The PDK used here is ASAP7 with modified .lib files: the timing, capacitance and power values were changed, while the .lef, .gds and wire RC files are unchanged. All results below are for the modified .lib, and differ from what the original PDK gives.

### config.mk
export PLATFORM = asap7
export DESIGN_NAME = fixedpoint_divider_iterative
export DESIGN_NICKNAME = d
export VERILOG_FILES = /design/src/rtl/fixedpoint_pkg.sv /design/src/rtl/fixedpoint_saturate.sv /design/src/rtl/fixedpoint_divider_iterative.sv
export SDC_FILE = /design/constraint.sdc
export NUM_CORES = 1
export LEC_CHECK = 0
export BC_NLDM_LIB_FILES = /design/modified/asap7sc7p5t_AO_RVT_FF_nldm_211120.lib /design/modified/asap7sc7p5t_INVBUF_RVT_FF_nldm_220122.lib /design/modified/asap7sc7p5t_OA_RVT_FF_nldm_211120.lib /design/modified/asap7sc7p5t_SIMPLE_RVT_FF_nldm_211120.lib /design/modified/asap7sc7p5t_SEQ_RVT_FF_nldm_220123.lib
export BUFFER_PORTS_ARGS = -buffer_cell BUFx2_ASAP7_75t_R
export CAP_MARGIN = 20
export CORE_ASPECT_RATIO = 1.2
export CORE_UTILIZATION = 25
export CORNER = BC
export CTS_CLUSTER_SIZE = 24
export DETAILED_ROUTE_END_ITERATION = 16
export SYNTH_ARGS = -nofsm -noshare
export SYNTH_HDL_FRONTEND = slang
export SYNTH_SLANG_ARGS = --single-unit
### constraint.sdc
# times in ps, capacitances in fF
create_clock -name clk -period 200 [get_ports clk]
set_input_delay 10 -clock clk [delete_from_list [all_inputs] [get_ports clk]]
set_output_delay 10 -clock clk [all_outputs]
set_load 2 [all_outputs]
### src/rtl/fixedpoint_pkg.sv
// Shared definitions for the iterative fixed-point divider: FSM state
// encoding plus width helpers derived from the operand/result formats.
package fixedpoint_pkg;

    typedef enum logic [1:0] {
        ST_IDLE = 2'd0,
        ST_CALC = 2'd1,
        ST_FIX  = 2'd2,
        ST_DONE = 2'd3
    } state_t;

    // Number of quotient bits produced, one per CALC cycle.
    function automatic int calc_nw(input int wi1, input int wf1, input int wf2, input int wfo);
        return wi1 + wf1 + wf2 + wfo;
    endfunction

    // Partial remainder width: scaled divisor plus one guard bit for the shift.
    function automatic int calc_rw(input int wi2, input int wf2, input int wf1);
        return wi2 + wf2 + wf1 + 1;
    endfunction

    // Values for the default Q3.4 / Q4.3 -> Q5.6 configuration.
    localparam int              DEF_NW      = 16;
    localparam int              DEF_RW      = 12;
    localparam int              DEF_WO      = 11;
    localparam logic [10:0]     DEF_OUT_MAX = 11'h3FF;
    localparam logic [10:0]     DEF_OUT_MIN = 11'h400;

endpackage

### src/rtl/fixedpoint_saturate.sv
// Applies the result sign to an unsigned quotient magnitude and clamps it
// into the signed output range, flagging overflow when clamping occurs.
module fixedpoint_saturate #(
    parameter int MW = 16,
    parameter int WO = 11
) (
    input  logic [MW-1:0] mag,
    input  logic          neg,
    output logic [WO-1:0] q,
    output logic          ovf
);
    // Comparison width wide enough for both the magnitude and 2^(WO-1).
    localparam int CW = (MW > WO) ? MW + 1 : WO + 1;

    localparam logic [CW-1:0] POS_LIM = (CW'(1) << (WO - 1)) - CW'(1);
    localparam logic [CW-1:0] NEG_LIM = CW'(1) << (WO - 1);
    localparam logic [WO-1:0] OUT_MAX = {1'b0, {(WO-1){1'b1}}};
    localparam logic [WO-1:0] OUT_MIN = {1'b1, {(WO-1){1'b0}}};

    logic [CW-1:0] mag_x;
    assign mag_x = CW'(mag);

    // Negative side allows one extra count: exactly -2^(WO-1) is representable.
    always_comb begin
        q   = '0;
        ovf = 1'b0;
        if (!neg) begin
            if (mag_x > POS_LIM) begin
                q   = OUT_MAX;
                ovf = 1'b1;
            end else begin
                q = mag_x[WO-1:0];
            end
        end else begin
            if (mag_x > NEG_LIM) begin
                q   = OUT_MIN;
                ovf = 1'b1;
            end else begin
                q = -mag_x[WO-1:0];
            end
        end
    end

endmodule

### src/rtl/fixedpoint_divider_iterative.sv
// Iterative signed fixed-point divider. Operands are converted to unsigned
// magnitudes, divided by restoring long division (one quotient bit per
// cycle), then re-signed and saturated into Q(WIO).(WFO).
module fixedpoint_divider_iterative
    import fixedpoint_pkg::*;
#(
    parameter int WI1 = 3,
    parameter int WF1 = 4,
    parameter int WI2 = 4,
    parameter int WF2 = 3,
    parameter int WIO = 5,
    parameter int WFO = 6
) (
    input  logic                 clk,
    input  logic                 reset,
    input  logic                 in_valid,
    output logic                 in_ready,
    input  logic [WI1+WF1-1:0]   dividend,
    input  logic [WI2+WF2-1:0]   divisor,
    output logic                 out_valid,
    input  logic                 out_ready,
    output logic [WIO+WFO-1:0]   quotient,
    output logic                 overflow,
    output logic                 div_zero
);
    localparam int WA   = WI1 + WF1;
    localparam int WB   = WI2 + WF2;
    localparam int WO   = WIO + WFO;
    localparam int NW   = calc_nw(WI1, WF1, WF2, WFO);
    localparam int RW   = calc_rw(WI2, WF2, WF1);
    localparam int DW   = RW - 1;
    localparam int CNTW = (NW > 1) ? $clog2(NW) : 1;

    localparam logic [WO-1:0] OUT_MAX = {1'b0, {(WO-1){1'b1}}};
    localparam logic [WO-1:0] OUT_MIN = {1'b1, {(WO-1){1'b0}}};

    state_t          state;
    logic [CNTW-1:0] cnt;
    logic [NW-1:0]   num;     // numerator bits shift out the top, quotient bits shift in
    logic [DW-1:0]   den;     // divisor magnitude aligned to the dividend's fraction
    logic [RW-1:0]   rem;
    logic            neg;

    logic [WA-1:0]   a_mag;
    logic [WB-1:0]   b_mag;
    logic [RW-1:0]   rem_sh;
    logic [RW-1:0]   rem_nxt;
    logic            q_bit;
    logic [WO-1:0]   sat_q;
    logic            sat_ovf;

    assign in_ready  = (state == ST_IDLE);
    assign out_valid = (state == ST_DONE);

    // Unsigned magnitudes; the most negative value maps to 2^(W-1), which fits.
    always_comb begin
        a_mag = dividend[WA-1] ? -dividend : dividend;
        b_mag = divisor[WB-1]  ? -divisor  : divisor;
    end

    // One restoring step: shift in next numerator bit, subtract if it fits.
    always_comb begin
        rem_sh  = RW'({rem, num[NW-1]});
        q_bit   = (rem_sh >= RW'(den));
        rem_nxt = q_bit ? (rem_sh - RW'(den)) : rem_sh;
    end

    fixedpoint_saturate #(
        .MW (NW),
        .WO (WO)
    ) u_sat (
        .mag (num),
        .neg (neg),
        .q   (sat_q),
        .ovf (sat_ovf)
    );

    // Control FSM and iteration datapath; reset overrides every handshake.
    always_ff @(posedge clk) begin
        if (reset) begin
            state    <= ST_IDLE;
            cnt      <= '0;
            num      <= '0;
            den      <= '0;
            rem      <= '0;
            neg      <= 1'b0;
            quotient <= '0;
            overflow <= 1'b0;
            div_zero <= 1'b0;
        end else begin
            case (state)
                ST_IDLE: begin
                    if (in_valid) begin
                        if (divisor == '0) begin
                            quotient <= dividend[WA-1] ? OUT_MIN : OUT_MAX;
                            overflow <= 1'b0;
                            div_zero <= 1'b1;
                            state    <= ST_DONE;
                        end else begin
                            num   <= NW'(a_mag) << (WF2 + WFO);
                            den   <= DW'(b_mag) << WF1;
                            rem   <= '0;
                            neg   <= dividend[WA-1] ^ divisor[WB-1];
                            cnt   <= CNTW'(NW - 1);
                            state <= ST_CALC;
                        end
                    end
                end
                ST_CALC: begin
                    rem <= rem_nxt;
                    num <= {num[NW-2:0], q_bit};
                    if (cnt == '0) state <= ST_FIX;
                    else           cnt   <= cnt - CNTW'(1);
                end
                ST_FIX: begin
                    quotient <= sat_q;
                    overflow <= sat_ovf;
                    div_zero <= 1'b0;
                    state    <= ST_DONE;
                end
                ST_DONE: begin
                    if (out_ready) begin
                        overflow <= 1'b0;
                        div_zero <= 1'b0;
                        state    <= ST_IDLE;
                    end
                end
                default: state <= ST_IDLE;
            endcase
        end
    end

endmodule

### asap7_excerpts/config.mk
# Some lines of asap7/config.mk
# A value set with ?= is a default, which the design's own settings replace.
export DONT_USE_CELLS          = *x1p*_ASAP7* *xp*_ASAP7*
export DONT_USE_CELLS          += SDF* ICG*
export IO_PLACER_H             ?= M4
export IO_PLACER_V             ?= M5
export PLACE_DENSITY ?= 0.60
export MIN_ROUTING_LAYER       ?= M2
export MIN_CLK_ROUTING_LAYER   ?= M4
export MAX_ROUTING_LAYER       ?= M7
### asap7_excerpts/tech.lef
# Some lines of asap7/lef/asap7_tech_1x_201209.lef
LAYER M2
  TYPE ROUTING ;
  DIRECTION HORIZONTAL ;
  WIDTH 0.018 ;
  PITCH 0.045 0.036 ;
END M2
LAYER M3
  TYPE ROUTING ;
  DIRECTION VERTICAL ;
  PITCH 0.036 ;
  WIDTH 0.018 ;
END M3
LAYER M4
  TYPE ROUTING ;
  DIRECTION HORIZONTAL ;
  PITCH 0.048 ;
  WIDTH 0.024 ;
END M4
LAYER M5
  TYPE ROUTING ;
  DIRECTION VERTICAL ;
  PITCH 0.048 ;
  WIDTH 0.024 ;
END M5
LAYER M6
  TYPE ROUTING ;
  DIRECTION HORIZONTAL ;
  PITCH 0.064 ;
  WIDTH 0.032 ;
END M6
LAYER M7
  TYPE ROUTING ;
  DIRECTION VERTICAL ;
  PITCH 0.064 ;
  WIDTH 0.032 ;
  TYPE ROUTING ;
  DIRECTION VERTICAL ;
END M7
# Some lines of asap7/lef/asap7sc7p5t_28_R_1x_220121a.lef
SITE asap7sc7p5t
  CLASS CORE ;
  SIZE 0.054 BY 0.270 ;
END asap7sc7p5t
### asap7_excerpts/setRC.tcl
# Some lines of asap7/setRC.tcl
# Resistance in kohm and capacitance in fF, per um of wire. Final timing uses extracted values instead.
set_layer_rc -layer M2 -resistance 4.62311E-02 -capacitance 1.84542E-01
set_layer_rc -layer M3 -resistance 3.63251E-02 -capacitance 1.53955E-01
set_layer_rc -layer M4 -resistance 2.03083E-02 -capacitance 1.89434E-01
set_layer_rc -layer M5 -resistance 1.93005E-02 -capacitance 1.71593E-01
set_layer_rc -layer M6 -resistance 1.18619E-02 -capacitance 1.76146E-01
set_layer_rc -layer M7 -resistance 1.25311E-02 -capacitance 1.47030E-01
set_wire_rc -signal -resistance 3.23151E-02 -capacitance 1.73323E-01
set_wire_rc -clock -resistance 5.13971E-02 -capacitance 1.44549E-01
### asap7_excerpts/modified/cells.lib
/* Modified .lib (not the original ASAP7 values) */
/* An excerpt, not the whole library; the values are the modified ones that the flow read. It holds,
   for a selection of cell families, the type with the most instances after synthesis (run 1). Some
   cells of the worst setup path after layout (run 1) are included. Some of that path's arcs have
   their delay table, with only the index points near the path's slews and loads. Of an arc's
   conditions, only those that set its delay on the path are kept. Further tables are examples, with
   their first few index points only. Units and nominal conditions, the same in each file, are given
   once. Everything else is left out. */
/* /design/modified/asap7sc7p5t_AO_RVT_FF_nldm_211120.lib (modified) */
library (asap7sc7p5t_AO_RVT_FF_nldm_211120) {
  delay_model : table_lookup;
  capacitive_load_unit (1,ff);
  leakage_power_unit : "1pW";
  time_unit : "1ps";
  voltage_unit : "1V";
  nom_voltage : 0.77;
  lu_table_template (delay_template_7x7_x1) {
    variable_1 : input_net_transition;
    variable_2 : total_output_net_capacitance;
  }
  cell (AO21x1_ASAP7_75t_R) {
    area : 0.08748;
    leakage_power () {
      value : 81.1949;
    }
    pin (Y) {
      direction : output;
      function : "(A1 * A2) + (B)";
      max_capacitance : 46.08;
    }
    pin (A1) {
      direction : input;
      capacitance : 0.81221;
    }
    pin (A2) {
      direction : input;
      capacitance : 0.830767;
    }
    pin (B) {
      direction : input;
      capacitance : 0.831147;
    }
  }
  cell (AO221x1_ASAP7_75t_R) {
    area : 0.1458;
    pin (Y) {
      direction : output;
      function : "(A1 * A2) + (B1 * B2) + (C)";
      max_capacitance : 46.08;
      timing () {
        related_pin : "B1";
        timing_sense : positive_unate;
        timing_type : combinational;
        when : "(A1 * !A2 * B2 * !C)";
        cell_rise (delay_template_7x7_x1) {
          index_1 ("5, 10");
          index_2 ("1.44, 2.88, 5.76");
          values ( \
            "10.945, 13.4427, 17.9053", \
            "11.6974, 14.1872, 18.6574" \
          );
        }
      }
    }
    pin (A1) {
      direction : input;
      capacitance : 0.686961;
    }
    pin (A2) {
      direction : input;
      capacitance : 0.642178;
    }
    pin (B1) {
      direction : input;
      capacitance : 0.74727;
    }
    pin (B2) {
      direction : input;
      capacitance : 0.704238;
    }
    pin (C) {
      direction : input;
      capacitance : 0.70008;
    }
  }
}
/* /design/modified/asap7sc7p5t_INVBUF_RVT_FF_nldm_220122.lib (modified) */
library (asap7sc7p5t_INVBUF_RVT_FF_nldm_211120) {
  lu_table_template (delay_template_7x7_x1) {
    variable_1 : input_net_transition;
    variable_2 : total_output_net_capacitance;
  }
  cell (BUFx2_ASAP7_75t_R) {
    area : 0.0729;
    leakage_power () {
      value : 111.333;
    }
    pin (Y) {
      direction : output;
      function : "A";
      max_capacitance : 92.16;
      timing () {
        related_pin : "A";
        timing_sense : positive_unate;
        timing_type : combinational;
        cell_rise (delay_template_7x7_x1) {
          index_1 ("5, 10, 20");
          index_2 ("1.44, 2.88, 5.76");
          values ( \
            "9.36809, 11.0564, 14.0502", \
            "10.4938, 12.1778, 15.1734", \
            "12.4886, 14.1621, 17.1502" \
          );
        }
      }
    }
    pin (A) {
      direction : input;
      capacitance : 0.761695;
    }
  }
  cell (INVx1_ASAP7_75t_R) {
    area : 0.04374;
    leakage_power () {
      value : 25.7668;
    }
    pin (Y) {
      direction : output;
      function : "!A";
      max_capacitance : 46.08;
      timing () {
        related_pin : "A";
        timing_sense : negative_unate;
        timing_type : combinational;
        cell_fall (delay_template_7x7_x1) {
          index_1 ("10, 20, 40");
          index_2 ("2.88, 5.76");
          values ( \
            "6.48073, 10.2455", \
            "8.18457, 12.112", \
            "10.6558, 15.5324" \
          );
        }
      }
    }
    pin (A) {
      direction : input;
      capacitance : 0.991388;
    }
  }
}
/* /design/modified/asap7sc7p5t_OA_RVT_FF_nldm_211120.lib (modified) */
library (asap7sc7p5t_OA_RVT_FF_nldm_211120) {
  lu_table_template (delay_template_7x7_x1) {
    variable_1 : input_net_transition;
    variable_2 : total_output_net_capacitance;
  }
  cell (OAI22x1_ASAP7_75t_R) {
    area : 0.1458;
    leakage_power () {
      value : 102.066;
    }
    pin (Y) {
      direction : output;
      function : "(!A1 * !A2) + (!B1 * !B2)";
      max_capacitance : 46.08;
      timing () {
        related_pin : "B1";
        timing_sense : negative_unate;
        timing_type : combinational;
        when : "(A1 * A2 * !B2)";
        cell_rise (delay_template_7x7_x1) {
          index_1 ("5, 10");
          index_2 ("0.72, 1.44");
          values ( \
            "5.17514, 6.24053", \
            "5.84478, 6.91592" \
          );
        }
      }
    }
    pin (A1) {
      direction : input;
      capacitance : 1.83239;
    }
    pin (A2) {
      direction : input;
      capacitance : 2.04284;
    }
    pin (B1) {
      direction : input;
      capacitance : 1.68972;
    }
    pin (B2) {
      direction : input;
      capacitance : 1.91137;
    }
  }
}
/* /design/modified/asap7sc7p5t_SIMPLE_RVT_FF_nldm_211120.lib (modified) */
library (asap7sc7p5t_SIMPLE_RVT_FF_nldm_250407) {
  lu_table_template (delay_template_7x7) {
    variable_1 : input_net_transition;
    variable_2 : total_output_net_capacitance;
  }
  power_lut_template (power_template_7x7) {
    variable_1 : input_transition_time;
    variable_2 : total_output_net_capacitance;
  }
  cell (AND2x2_ASAP7_75t_R) {
    area : 0.08748;
    cell_leakage_power : 56.6615;
    leakage_power () {
      value : 56.6615;
    }
    pin (Y) {
      direction : output;
      function : "(A * B)";
      max_capacitance : 92.16;
      timing () {
        related_pin : "A";
        timing_sense : positive_unate;
        timing_type : combinational;
        cell_fall (delay_template_7x7) {
          index_1 ("10, 20");
          index_2 ("1.44, 2.88, 5.76");
          values ( \
            "15.8302, 17.9963, 21.6825", \
            "19.0231, 21.1902, 24.8803" \
          );
        }
      }
    }
    pin (A) {
      direction : input;
      capacitance : 0.689943;
    }
    pin (B) {
      direction : input;
      capacitance : 0.703953;
    }
  }
  cell (FAx1_ASAP7_75t_R) {
    area : 0.20412;
    cell_leakage_power : 107.618;
    leakage_power () {
      value : 107.618;
    }
    pin (CON) {
      direction : output;
      function : "(!A * !B) + (!A * !CI) + (!B * !CI)";
      max_capacitance : 46.08;
      timing () {
        related_pin : "CI";
        timing_sense : negative_unate;
        timing_type : combinational;
        when : "(!A * B)";
        cell_rise (delay_template_7x7) {
          index_1 ("5, 10, 20");
          index_2 ("0.72, 1.44, 2.88");
          values ( \
            "10.7798, 13.8856, 19.9426", \
            "11.9202, 15.046, 21.1465", \
            "14.3855, 17.4974, 23.6042" \
          );
        }
      }
    }
    pin (SN) {
      direction : output;
      function : "(A * B * !CI) + (A * !B * CI) + (!A * B * CI) + (!A * !B * !CI)";
      max_capacitance : 46.08;
    }
    pin (A) {
      direction : input;
      capacitance : 2.96276;
    }
    pin (B) {
      direction : input;
      capacitance : 3.25087;
    }
    pin (CI) {
      direction : input;
      capacitance : 2.39437;
    }
  }
  cell (NAND2x1_ASAP7_75t_R) {
    area : 0.08748;
    cell_leakage_power : 81.7855;
    leakage_power () {
      value : 81.7855;
    }
    pin (Y) {
      direction : output;
      function : "(!A) + (!B)";
      max_capacitance : 46.08;
      timing () {
        related_pin : "A";
        timing_sense : negative_unate;
        timing_type : combinational;
        cell_rise (delay_template_7x7) {
          index_1 ("5, 10, 20");
          index_2 ("0.72, 1.44, 2.88");
          values ( \
            "4.18767, 5.26889, 7.37062", \
            "5.07275, 6.16043, 8.27647", \
            "6.63892, 7.93309, 10.1326" \
          );
        }
      }
      internal_power () {
        related_pin : "B";
        rise_power (power_template_7x7) {
          index_1 ("5, 10, 20");
          index_2 ("0.72, 1.44");
          values ( \
            "0.422157, 0.461554", \
            "0.385032, 0.419213", \
            "0.371907, 0.392356" \
          );
        }
      }
    }
    pin (A) {
      direction : input;
      capacitance : 1.10056;
    }
    pin (B) {
      direction : input;
      capacitance : 1.10216;
    }
  }
  cell (NOR2x1_ASAP7_75t_R) {
    area : 0.08748;
    cell_leakage_power : 47.7078;
    leakage_power () {
      value : 47.7078;
    }
    pin (Y) {
      direction : output;
      function : "(!A * !B)";
      max_capacitance : 46.08;
      timing () {
        related_pin : "A";
        timing_sense : negative_unate;
        timing_type : combinational;
        cell_rise (delay_template_7x7) {
          index_1 ("5, 10, 20");
          index_2 ("0.72, 1.44, 2.88");
          values ( \
            "5.14832, 6.5817, 9.3852", \
            "6.07307, 7.5522, 10.3697", \
            "7.26445, 9.02797, 12.1587" \
          );
        }
      }
    }
    pin (A) {
      direction : input;
      capacitance : 1.3618;
    }
    pin (B) {
      direction : input;
      capacitance : 1.38024;
    }
  }
  cell (OR3x1_ASAP7_75t_R) {
    area : 0.08748;
    cell_leakage_power : 65.526;
    leakage_power () {
      value : 65.526;
    }
    pin (Y) {
      direction : output;
      function : "(A) + (B) + (C)";
      max_capacitance : 46.08;
      timing () {
        related_pin : "A";
        timing_sense : positive_unate;
        timing_type : combinational;
        cell_rise (delay_template_7x7) {
          index_1 ("5, 10, 20");
          index_2 ("0.72, 1.44, 2.88");
          values ( \
            "5.69175, 6.87768, 9.10051", \
            "6.49355, 7.68098, 9.90808", \
            "7.58875, 8.79328, 11.0509" \
          );
        }
      }
    }
    pin (A) {
      direction : input;
      capacitance : 0.980543;
    }
    pin (B) {
      direction : input;
      capacitance : 0.919781;
    }
    pin (C) {
      direction : input;
      capacitance : 0.969402;
    }
  }
  cell (XNOR2x2_ASAP7_75t_R) {
    area : 0.16038;
    cell_leakage_power : 128.123;
    leakage_power () {
      value : 128.123;
    }
    pin (Y) {
      direction : output;
      function : "(A * B) + (!A * !B)";
      max_capacitance : 92.16;
      timing () {
        related_pin : "B";
        timing_sense : negative_unate;
        timing_type : combinational;
        when : "!A";
        cell_fall (delay_template_7x7) {
          index_1 ("10, 20, 40");
          index_2 ("1.44, 2.88");
          values ( \
            "24.9873, 27.4992", \
            "26.8403, 29.3535", \
            "29.4039, 31.894" \
          );
        }
      }
      internal_power () {
        related_pin : "B";
        rise_power (power_template_7x7) {
          index_1 ("5, 10");
          index_2 ("1.44, 2.88, 5.76");
          values ( \
            "1.80658, 1.83509, 1.85928", \
            "1.78932, 1.81612, 1.8418" \
          );
        }
      }
    }
    pin (A) {
      direction : input;
      capacitance : 1.50431;
    }
    pin (B) {
      direction : input;
      capacitance : 1.40993;
    }
  }
}
/* /design/modified/asap7sc7p5t_SEQ_RVT_FF_nldm_220123.lib (modified) */
library (asap7sc7p5t_SEQ_RVT_FF_nldm_220123) {
  lu_table_template (delay_template_7x7) {
    variable_1 : input_net_transition;
    variable_2 : total_output_net_capacitance;
  }
  power_lut_template (passive_power_template_7x1) {
    variable_1 : input_transition_time;
  }
  cell (DFFHQNx1_ASAP7_75t_R) {
    area : 0.2916;
    leakage_power () {
      value : 167.275;
    }
    pin (QN) {
      direction : output;
      function : "IQN";
      max_capacitance : 46.08;
      timing () {
        related_pin : "CLK";
        timing_sense : non_unate;
        timing_type : rising_edge;
        cell_rise (delay_template_7x7) {
          index_1 ("10, 20");
          index_2 ("0.72, 1.44, 2.88");
          values ( \
            "20.4901, 22.3992, 25.5619", \
            "21.9772, 23.9105, 27.069" \
          );
        }
      }
    }
    pin (CLK) {
      direction : input;
      capacitance : 0.568991;
      internal_power () {
        when : "(!D * !QN)";
        fall_power (passive_power_template_7x1) {
          index_1 ("5, 10");
          values ( \
            "0.788333, 0.78197" \
          );
        }
      }
    }
    pin (D) {
      direction : input;
      capacitance : 0.677272;
    }
    ff (IQN,IQNN) {
      clocked_on : "CLK";
      next_state : "!D";
    }
  }
}
# results with the modified .lib
### Cells and area after synthesis (run 1), for the excerpt's cell types

Cells by type
* DFFHQNx1: number 54, area of all instances 15.746 um^2
* INVx1: number 44, area of all instances 1.925 um^2
* NAND2x1: number 37, area of all instances 3.237 um^2
* AND2x2: number 29, area of all instances 2.537 um^2
* AO21x1: number 26, area of all instances 2.274 um^2
* BUFx2: number 24, area of all instances 1.750 um^2
* OAI22x1: number 19, area of all instances 2.770 um^2
* XNOR2x2: number 18, area of all instances 2.887 um^2
* OR3x1: number 14, area of all instances 1.225 um^2
* AO221x1: number 11, area of all instances 1.604 um^2
* NOR2x1: number 5, area of all instances 0.437 um^2
* FAx1: number 1, area of all instances 0.204 um^2
* other types (25): number 110, area of all instances 14.011 um^2
* total: number 392, area of all instances 50.607 um^2

### Cell delays on the worst setup path of the routed design (run 1)

Extracted parasitics: loads include the wires, and delays are computed at the effective capacitance, not at the whole load.

* kind: register to register
* launch clock arrival: 34.1 ps

Arcs
* DFFHQNx1: pins CLK->QN, edges rise->rise, wire delay to the input 0.0 ps, input slew 18.1 ps, output load 2.24 fF, arc delay 25.3 ps
* INVx1: pins A->Y, edges rise->fall, wire delay to the input 0.2 ps, input slew 13.0 ps, output load 3.42 fF, arc delay 7.6 ps
* AND2x2: pins A->Y, edges fall->fall, wire delay to the input 0.2 ps, input slew 11.6 ps, output load 2.43 fF, arc delay 17.7 ps
* FAx1: pins CI->CON, edges fall->rise, wire delay to the input 0.1 ps, input slew 9.5 ps, output load 2.57 fF, arc delay 19.7 ps
* AO21x1: pins B->Y, edges rise->rise, wire delay to the input 0.2 ps, input slew 37.5 ps, output load 1.52 fF, arc delay 10.5 ps
* AO221x1: pins B1->Y, edges rise->rise, wire delay to the input 0.1 ps, input slew 7.2 ps, output load 4.13 fF, arc delay 15.6 ps
* AO211x2: pins A2->Y, edges rise->rise, wire delay to the input 0.3 ps, input slew 16.8 ps, output load 7.70 fF, arc delay 17.8 ps
* AND3x1: pins A->Y, edges rise->rise, wire delay to the input 0.9 ps, input slew 16.5 ps, output load 1.46 fF, arc delay 20.7 ps
* XNOR2x2: pins B->Y, edges rise->fall, wire delay to the input 0.1 ps, input slew 13.0 ps, output load 1.90 fF, arc delay 26.3 ps
* OAI22x1: pins B1->Y, edges fall->rise, wire delay to the input 0.2 ps, input slew 9.8 ps, output load 0.88 fF, arc delay 6.0 ps

* arrival: 203.7 ps
* required time: 228.7 ps
* slack: 24.9 ps

# results with the modified .lib
==> impl_metrics.env, run 1 <==
export IMPL_arrival_ps=204
export IMPL_multi_input_area_um2=30.7
export IMPL_synth_area_top_cells="DFFHQNx1, NAND2x1, XNOR2x2, OAI22x1, AND2x2"
export IMPL_diodes=0
export IMPL_cts_htree_levels=2
export IMPL_hold_path_depth=3
export IMPL_synthAdderAreaFrac_pct=0.403
export IMPL_setup_violations=0
export IMPL_worstPathMaxFanout=8
export IMPL_grt_pass1_vias=3290
export IMPL_chipHeight_um=17.6
export IMPL_path_buf_inv=1
export IMPL_cap_violations=0
export IMPL_p_per_area_nw_per_um2=30100
export IMPL_post_route_cells_drive_above_1_share_pct=39.9
export IMPL_slew_limit_headroom_pct=80.3
export IMPL_grt_max_degree=22
export IMPL_nets=442
export IMPL_grt_pass1_wl_mm=1.58
export IMPL_setup_slack_ps=24.9
export IMPL_r2r_cells=9
export IMPL_ir_drop_v=0.00438
export IMPL_fill_cells=881
export IMPL_clk_transition_reported_paths_ps=19
export IMPL_crit_chain="INVx1 > AND2x2 > FAx1 > AO21x1 > AO221x1 > AO211x2 > AND3x1 > XNOR2x2 > OAI22x1"
export IMPL_place_ws_ps=25.9
export IMPL_min_delay_start="dividend[2]"
export IMPL_dieArea_um2=264
export IMPL_finClkSkew_ps=3.70
export IMPL_setup_tns_ps=0
export IMPL_routed_wl_um=952
export IMPL_synth_flop_cell="DFFHQNx1"
export IMPL_vias=3419
export IMPL_finalMaxSlewViolations=0
export IMPL_syn_nets=411
export IMPL_r2r_end="rem[6]"
export IMPL_synth_xor_area_share_pct=8.24
export IMPL_via_per_inst=6.36
export IMPL_critical_path_top_delay_family="compound AO/OA/AOI/OAI gates"
export IMPL_gp_congestion=0.513
export IMPL_r2r_start="den[4]"
export IMPL_synth_comb_area_leader="compound AO/OA/AOI/OAI gates"
export IMPL_cts_sinks=54
export IMPL_slowest_delay_ps=26
export IMPL_track_usage_pct=4.50
export IMPL_drt_pass1_iterations=3
export IMPL_yosysTopAreaCell="DFFHQNx1"
export IMPL_synth_top_area_share_pct=31.1
export IMPL_layout_common_cells="DFFHQNx1, INVx1, BUFx2"
export IMPL_insertion_delay_ps=35
export IMPL_rsz0062_at_grt="no"
export IMPL_gr_total_overflow=0
export IMPL_syn_instance_count=392
export IMPL_cts_tree="built"
export IMPL_hold_end="num[11]"
export IMPL_core_region_area_um2=199
export IMPL_path_class="flop to flop"
export IMPL_p_leak_nw=33.2
export IMPL_synth_avg_cell_area_um2=0.129
export IMPL_detail_route_antenna_nets=0
export IMPL_layout_commonest_cell="DFFHQNx1"
export IMPL_portBuffers=32
export IMPL_worst_r2r_setup_slack_ps=25
export IMPL_synth_distinct_cells=37
export IMPL_cp_required_ps=229
export IMPL_root_buffer="BUFx4"
export IMPL_tightest_slew_ps=63.0
export IMPL_drc_errors=0
export IMPL_async_flop_share_pct=0
export IMPL_synth_compound_area_share_pct=30.0
export IMPL_die_x_um=15.0
export IMPL_hold_class="input port to flop"
export IMPL_fin_crit_ps=175
export IMPL_timing_final_crit_share_pct=87.5
export IMPL_row_count=57
export IMPL_start_util_pct=25.4
export IMPL_synthSimpleGateAreaFrac_pct=22.1
export IMPL_area_growth_pct=11.8
export IMPL_numCtsBuffers=5
export IMPL_clock_path_buffers=2
export IMPL_status="completed"
export IMPL_synthesis_area_um2=50.6
export IMPL_cp_start_kind="flop"
export IMPL_io_pins=33
export IMPL_place_hpwl_um=744
export IMPL_timing_fmax_mhz=5710
export IMPL_avgRoutedWirePerCell_um=1.77
export IMPL_drtIter0Drc=46
export IMPL_hold_viol=0
export IMPL_cp_end_kind="flop"
export IMPL_yosysWarningCount=1
export IMPL_crit_slowest_cell="XNOR2x2"
export IMPL_ys_ff_latch=54
export IMPL_seqCellArea_um2=15.7
export IMPL_finalPower_mw=1.70
export IMPL_ys_seq_area_share_pct=31.1
-- layout make-up --
cell class | count | share of cell area, %
clock buffers | 7 | 1.60
inverters | 44 | 3.40
flip-flops and latches | 54 | 27.8
well taps | 114 | 5.88
repair buffers | 51 | 6.78
clock inverters | 1 | 0.155
multi-input cells | 267 | 54.4
-- synthesized netlist by cell type, types with 2 or more instances --
library cell and count:
AND4x1 2, OAI21x1 6, AO22x1 3, NOR2x1 5, AO32x1 4, AOI211x1 2, AND5x2 2, XNOR2x2 18
INVx1 44, BUFx6f 3, AND3x1 15, OR5x1 4, OR3x1 14, AO21x1 26, XOR2x2 8, OR2x2 4
NAND2x1 37, AND3x2 4, OA211x2 16, AND2x2 29, AOI22x1 2, AO211x2 6, OA21x2 18, BUFx2 24
AO221x1 11, AOI21x1 3, OAI22x1 19, DFFHQNx1 54
-- registers in the layout, summed over array words and instances (netlist names), 2 cells and up --
| register | flops |
|---|---|
| num | 16 |
| quotient | 11 |
| cnt | 4 |
| den | 7 |
| state | 2 |
| rem | 11 |
-- tightest hold or removal path, cell delays in order --
cell    delay [ps]
BUFx2            9
XOR2x2          17
OA21x2           9
-- through the flow --
step,cell area (um2),std cells,hold slack [ps],utilization (%)
final,56.6,538,3.04,28.4
after floorplan,50.6,392,14.4,-
after global placement,54.8,519,23.1,27.5
after detailed placement,54.8,519,23.1,27.5
after global routing,56.6,538,2.28,28.4
after CTS,56.4,536,0.0290,28.3
-- worst max-delay path by stage --
stage,depth (start not counted),to,startpoint
after global placement,6,quotient[3],num[1]
after CTS,9,rem[6],den[4]
after global routing,9,rem[6],den[4]
final,9,rem[6],den[4]
after detailed placement,9,rem[9],den[4]
after floorplan,7,quotient[2],num[4]
-- cell families after synthesis --
family,count (synthesis)
DFF,54
AOI/OAI and AO/OA,121
xor gates and xnor gates,26
and+or+nand+nor,119
buffers and inverters,71
adders and majority gates,1
-- routing by layer --
metal | global-route usage (%) | vias up | wire length (um)
M1 | - | 1431 | -
M2 | 10.4 | 1876 | 409
M3 | 8.91 | 98 | 466
M4 | 1.10 | 14 | 45
M5 | 1.49 | 0 | 30
M6 | 0 | 0 | 0
M7 | 0 | - | 0
-- power by group --
group	leakage, nW	switching [mW]	internal, mW
sequential	9.77	0.0769	0.532
combinational	22.4	0.376	0.434
clock	1.01	0.155	0.127
-- timing repair --
item | 4_1_cts | 5_1_grt
setup endpoints to repair | 0 | 0
setup buffers | 0 | 0
gates resized for setup | 0 | 0
hold buffers | 9 | 2
endpoints found under the hold margin | 9 | 2
Note: power is estimated with default switching activity, not from simulation.
==> run 2, diff against run 1 <==
Settings changed: ABC_AREA set to 1, REMOVE_ABC_BUFFERS set to 1.
# results with the modified .lib
==> impl_metrics.env, run 2 <==
export IMPL_row_count=60
export IMPL_layout_commonest_cell="NAND2x1"
export IMPL_layout_common_cells="NAND2x1, INVx1, DFFHQNx1"
export IMPL_async_flop_share_pct=0
export IMPL_hold_viol=0
export IMPL_place_area_um2=59.9
export IMPL_start_util_pct=25.3
export IMPL_synth_top_area_share_pct=28.2
export IMPL_ys_ff_latch=54
export IMPL_tightest_slew_ps=93.7
export IMPL_synth_comb_area_leader="simple AND/OR/NAND/NOR gates"
export IMPL_chipHeight_um=18.4
export IMPL_cts_resized_gates=0
export IMPL_drt_pass1_iterations=4
export IMPL_setup_violations=0
export IMPL_drc_errors=0
export IMPL_power_internal_mw=1.05
export IMPL_p_leak_nw=38.8
export IMPL_io_pins=33
export IMPL_root_buffer="BUFx4"
export IMPL_top_layer_used="M5"
export IMPL_slew_limit_headroom_pct=70.7
export IMPL_top_register="num"
export IMPL_synthTopCellsByCount="NAND2x1, INVx1, DFFHQNx1"
export IMPL_cts_sinks=54
export IMPL_clock_path_buffers=2
export IMPL_portBuffers=32
export IMPL_synth_flop_cell="DFFHQNx1"
export IMPL_ys_seq_area_share_pct=28.2
export IMPL_hold_class="input port to flop"
export IMPL_path_class="flop to flop"
export IMPL_p_per_area_nw_per_um2=29300
export IMPL_status="completed"
export IMPL_fin_crit_ps=148
export IMPL_insertion_delay_ps=34
export IMPL_nets=530
export IMPL_yosysWarningCount=1
export IMPL_grt_pass1_vias=3600
export IMPL_largest_reg_flops=16
export IMPL_yosysTopAreaCell="DFFHQNx1"
export IMPL_p_sw_share_pct=41.9
export IMPL_synthesis_area_um2=55.9
export IMPL_synthSimpleGateAreaFrac_pct=31.4
export IMPL_clk_transition_reported_paths_ps=20
export IMPL_cp_required_ps=232
export IMPL_dr_wl_m3_um=449
export IMPL_synthAdderAreaFrac_pct=0.365
export IMPL_instances_no_fill=632
export IMPL_track_usage_pct=4.04
export IMPL_rsz0062_at_grt="no"
export IMPL_detail_route_antenna_nets=0
export IMPL_numCtsBuffers=5
export IMPL_post_route_cells_drive_above_1_share_pct=23.2
export IMPL_finalPower_mw=1.80
export IMPL_ir_drop_v=0.00571
export IMPL_finalMaxSlewViolations=0
export IMPL_diodes=0
export IMPL_routed_wl_um=918
export IMPL_timing_fmax_mhz=6760
export IMPL_cp_end_kind="flop"
export IMPL_combPwrFrac_pct=52.4
export IMPL_die_x_um=15.6
export IMPL_core_region_area_um2=220
export IMPL_place_hpwl_um=735
export IMPL_synth_area_top_cells="DFFHQNx1, NAND2x1, AOI21x1, AO21x1, NAND3x1"
export IMPL_worstPathMaxFanout=20
export IMPL_finClkSkew_ps=3.38
export IMPL_via_per_inst=5.70
export IMPL_arrival_ps=180
export IMPL_cts_htree_levels=2
export IMPL_fin_area_um2=61.6
export IMPL_grt_pass1_wl_mm=1.59
export IMPL_synth_xor_area_share_pct=3.76
export IMPL_setup_tns_ps=0
export IMPL_wl_m4_um=31
export IMPL_synth_avg_cell_area_um2=0.117
export IMPL_area_growth_pct=10.2
export IMPL_dieArea_um2=287
export IMPL_drtIter0Drc=55
export IMPL_timing_final_crit_share_pct=74.0
export IMPL_cp_start_kind="flop"
export IMPL_p_clk_share_pct=14.2
export IMPL_synth_compound_area_share_pct=26.3
export IMPL_cap_violations=0
export IMPL_synth_most_common_cell="NAND2x1"
export IMPL_gr_total_overflow=0
export IMPL_placedCellCount=613
export IMPL_cts_tree="built"
export IMPL_synth_distinct_cells=33
export IMPL_avgRoutedWirePerCell_um=1.45
export IMPL_grt_max_degree=26
export IMPL_seqPwrFrac_pct=33.4
export IMPL_gp_congestion=0.519
export IMPL_syn_instance_count=479
export IMPL_vias=3604
export IMPL_p_sw_mw=0.754
export IMPL_largestRegisters="num (16), quotient (11), rem (11)"
export IMPL_wl_m2_um=417
-- run 2: timing repair --
item                      4_1_cts  5_1_grt
hold buffers                   11        0
setup buffers                   0        0
hold endpoints to repair        8        0
-- run 2: path summary, 6_finish.rpt --
| path | slack (ps) | cells past startpoint | to | startpoint |
|---|---|---|---|---|
| max reg2reg | 52 | 8 | den[10] | state[0] |
| min reg2reg | 25 | 1 | den[5] | den[5] |
| max | 52 | 8 | den[10] | state[0] |
| min | 2 | 6 | num[14] | dividend[5] |
-- run 2: per-stage QoR --
stage | utilization, % | setup WS (ps) | hold slack [ps]
2_1_floorplan | - | 45.6 | 6.83
3_3_place_gp | 27.2 | 58.9 | 25.2
3_5_place_dp | 27.2 | 57.8 | 25.2
4_1_cts | 27.9 | 54.2 | 0.920
5_1_grt | 27.9 | 46.1 | 1.45
6_report | 27.9 | 52.0 | 2.13
-- run 2: final cells by class --
type / instances / area, um2
clock inverters: 2 / 0.160
flip-flops and latches: 54 / 15.7
multi-input cells: 325 / 34.5
well taps: 120 / 3.50
clock buffers: 6 / 0.685
repair buffers: 45 / 3.37
inverters: 80 / 3.59
fillers: 1049 / 159
-- run 2: kinds of logic after synthesis --
group	count (synthesis)
and+or+nand+nor	174
AOI/OAI and AO/OA	137
buffers and inverters	100
DFF	54
xor gates and xnor gates	13
adders and majority gates	1
-- run 2: worst max-delay path, stage by stage (launching register included) --
cell      delay [ps]
DFFHQNx1          35
INVx1              9
NAND2x2            5
INVx2             22
NOR2x2            26
INVx2             16
AO21x1            10
AOI21x1            3
BUFx2             10
-- run 2: power groups by stage --
stage	clock (mW)	combinational, mW	sequential (mW)
finish	0.256	0.944	0.601
CTS	0.258	0.950	0.602
global placement	0	0.941	0.619
global route	0.271	0.983	0.605
detailed placement	0	0.944	0.619
floorplan	0	0.842	0.611
-- run 2: metal layers --
layer	up-vias	track usage [%]
M6	0	0
M5	0	0.800
M7	-	0
M4	20	1.12
M1	1594	-
M3	67	8.19
M2	1923	9.50
==> run 3, diff against run 2 <==
Clock period 200 ps to 150 ps, I/O delays scaled along.
# results with the modified .lib
==> impl_metrics.env, run 3 (synthesis gave the netlist of run 2 again) <==
export IMPL_grt_use_m3_pct=8.53
export IMPL_timing_fmax_mhz=7370
export IMPL_drt_pass1_iterations=3
export IMPL_dieArea_um2=287
export IMPL_cts_tree="built"
export IMPL_grt_pass1_vias=3593
export IMPL_vias=3704
export IMPL_gp_congestion=0.537
export IMPL_m4_usage_pct=1.05
export IMPL_cts_htree_levels=2
export IMPL_whs_ps=1.32
export IMPL_r2r_cells=8
export IMPL_diodes=0
export IMPL_via_per_inst=5.78
export IMPL_p_sw_mw=1.00
export IMPL_layout_common_cells="NAND2x1, INVx1, DFFHQNx1"
export IMPL_start_util_pct=25.3
export IMPL_fin_crit_ps=136
export IMPL_ir_drop_v=0.00883
export IMPL_finClkSkew_ps=2.69
export IMPL_r2r_end="num[14]"
export IMPL_hold_viol=0
export IMPL_setup_slack_ps=14.3
export IMPL_hold_class="input port to flop"
export IMPL_grt_pass1_wl_mm=1.62
export IMPL_slew_limit_headroom_pct=79.6
export IMPL_combPwrFrac_pct=51.3
export IMPL_cp_end_kind="flop"
export IMPL_crit_slowest_cell="DFFHQNx1"
export IMPL_busiest_layer="M2"
export IMPL_power_internal_mw=1.50
export IMPL_drc_errors=0
export IMPL_setup_violations=0
export IMPL_worst_r2r_setup_slack_ps=14
export IMPL_p_sw_share_pct=40.1
export IMPL_hold_path_depth=5
export IMPL_io_pins=33
export IMPL_row_count=60
export IMPL_rsz0062_at_grt="no"
export IMPL_insertion_delay_ps=34
export IMPL_routed_wl_um=947
export IMPL_place_ws_ps=18.7
export IMPL_cts_sinks=54
export IMPL_p_leak_nw=40.3
export IMPL_timing_final_crit_share_pct=90.5
export IMPL_crit_chain="NAND2x2 > BUFx3 > NAND2x2 > INVx4 > AOI21x1 > NAND2x1 > AOI21x1 > BUFx2"
export IMPL_post_route_cells_drive_above_1_share_pct=24.6
export IMPL_largestRegisters="num (16), quotient (11), rem (11)"
export IMPL_hold_end="den[9]"
export IMPL_m2_usage_pct=9.81
export IMPL_largest_reg_flops=16
export IMPL_place_hpwl_um=751
export IMPL_slowest_delay_ps=40
export IMPL_drtIter0Drc=47
export IMPL_track_usage_pct=4.14
export IMPL_top_register="num"
export IMPL_grt_max_degree=27
export IMPL_r2r_start="state[1]"
export IMPL_p_clk_share_pct=16.8
export IMPL_clk_transition_reported_paths_ps=18
export IMPL_core_region_area_um2=220
export IMPL_postCtsSetupBuffers=0
export IMPL_p_per_area_nw_per_um2=39900
export IMPL_min_delay_start="divisor[6]"
export IMPL_layout_commonest_cell="NAND2x1"
export IMPL_portBuffers=32
export IMPL_tightest_slew_ps=65.4
export IMPL_path_class="flop to flop"
export IMPL_seqPwrFrac_pct=31.9
export IMPL_gr_total_overflow=0
export IMPL_fin_util_pct=28.4
export IMPL_cap_violations=0
export IMPL_avgRoutedWirePerCell_um=1.48
export IMPL_numCtsBuffers=5
export IMPL_status="completed"
export IMPL_arrival_ps=164
export IMPL_cp_required_ps=178
export IMPL_finalMaxSlewViolations=0
export IMPL_root_buffer="BUFx4"
export IMPL_area_growth_pct=12.3
export IMPL_worstPathMaxFanout=18
export IMPL_cp_start_kind="flop"
export IMPL_chipHeight_um=18.4
export IMPL_nets=539
export IMPL_die_x_um=15.6
export IMPL_detail_route_antenna_nets=0
export IMPL_clock_path_buffers=2
## run 3: critical path, delay by kind of cell, from the launching register on
kind	cells	cell delay [ps]
buffers and inverters	3	39
flip-flops	1	40
AND/OR/NAND/NOR	3	27
AO/OA/AOI/OAI	2	12
## run 3: repair_timing
action                                 4_1_cts  5_1_grt
resized for setup                            0        0
hold buffers                                14        0
endpoints found under the hold margin       10        0
## run 3: area by class of cell
class | instances | area (um2)
fillers | 1068 | 158
repair buffers | 54 | 4.17
inverters | 80 | 3.59
flip-flops and latches | 54 | 15.7
clock buffers | 8 | 1.18
multi-input cells | 325 | 34.5
well taps | 120 | 3.50
## run 3: metal layers
metal / share of wire [%] / routed length, um
M7: 0 / 0
M2: 45 / 423
M3: 49 / 468
M6: 0 / 0
M5: 1.7 / 16
M4: 4.1 / 39
## run 3: power groups by stage
stage               registers [mW]  clock network, mW  logic, mW
floorplan                    0.815                  0       1.12
global placement             0.822                  0       1.28
detailed placement           0.822                  0       1.28
CTS                          0.800              0.424       1.29
global route                 0.804              0.438       1.34
finish                       0.799              0.420       1.28
## run 3: worst max-delay path by stage
| stage | start | to | slack, ps |
|---|---|---|---|
| finish | state[1] | num[14] | 14 |
| floorplan | state[0] | cnt[1] | -4 |
| global placement | rem[3] | rem[4] | 20 |
| CTS | state[1] | num[14] | 17 |
| global route | state[1] | num[14] | 8 |
| detailed placement | rem[3] | rem[4] | 19 |
## run 3: through the flow
stage                     cells  TNS [ps]  power [mW]  area (um2)
final                       641         0        2.50        62.7
after global routing        641         0        2.58        62.7
after CTS                   641         0        2.52        62.7
after detailed placement    619         0        2.10        60.5
after global placement      619         0        2.10        60.5
after floorplan             459     -12.0        1.94        53.9
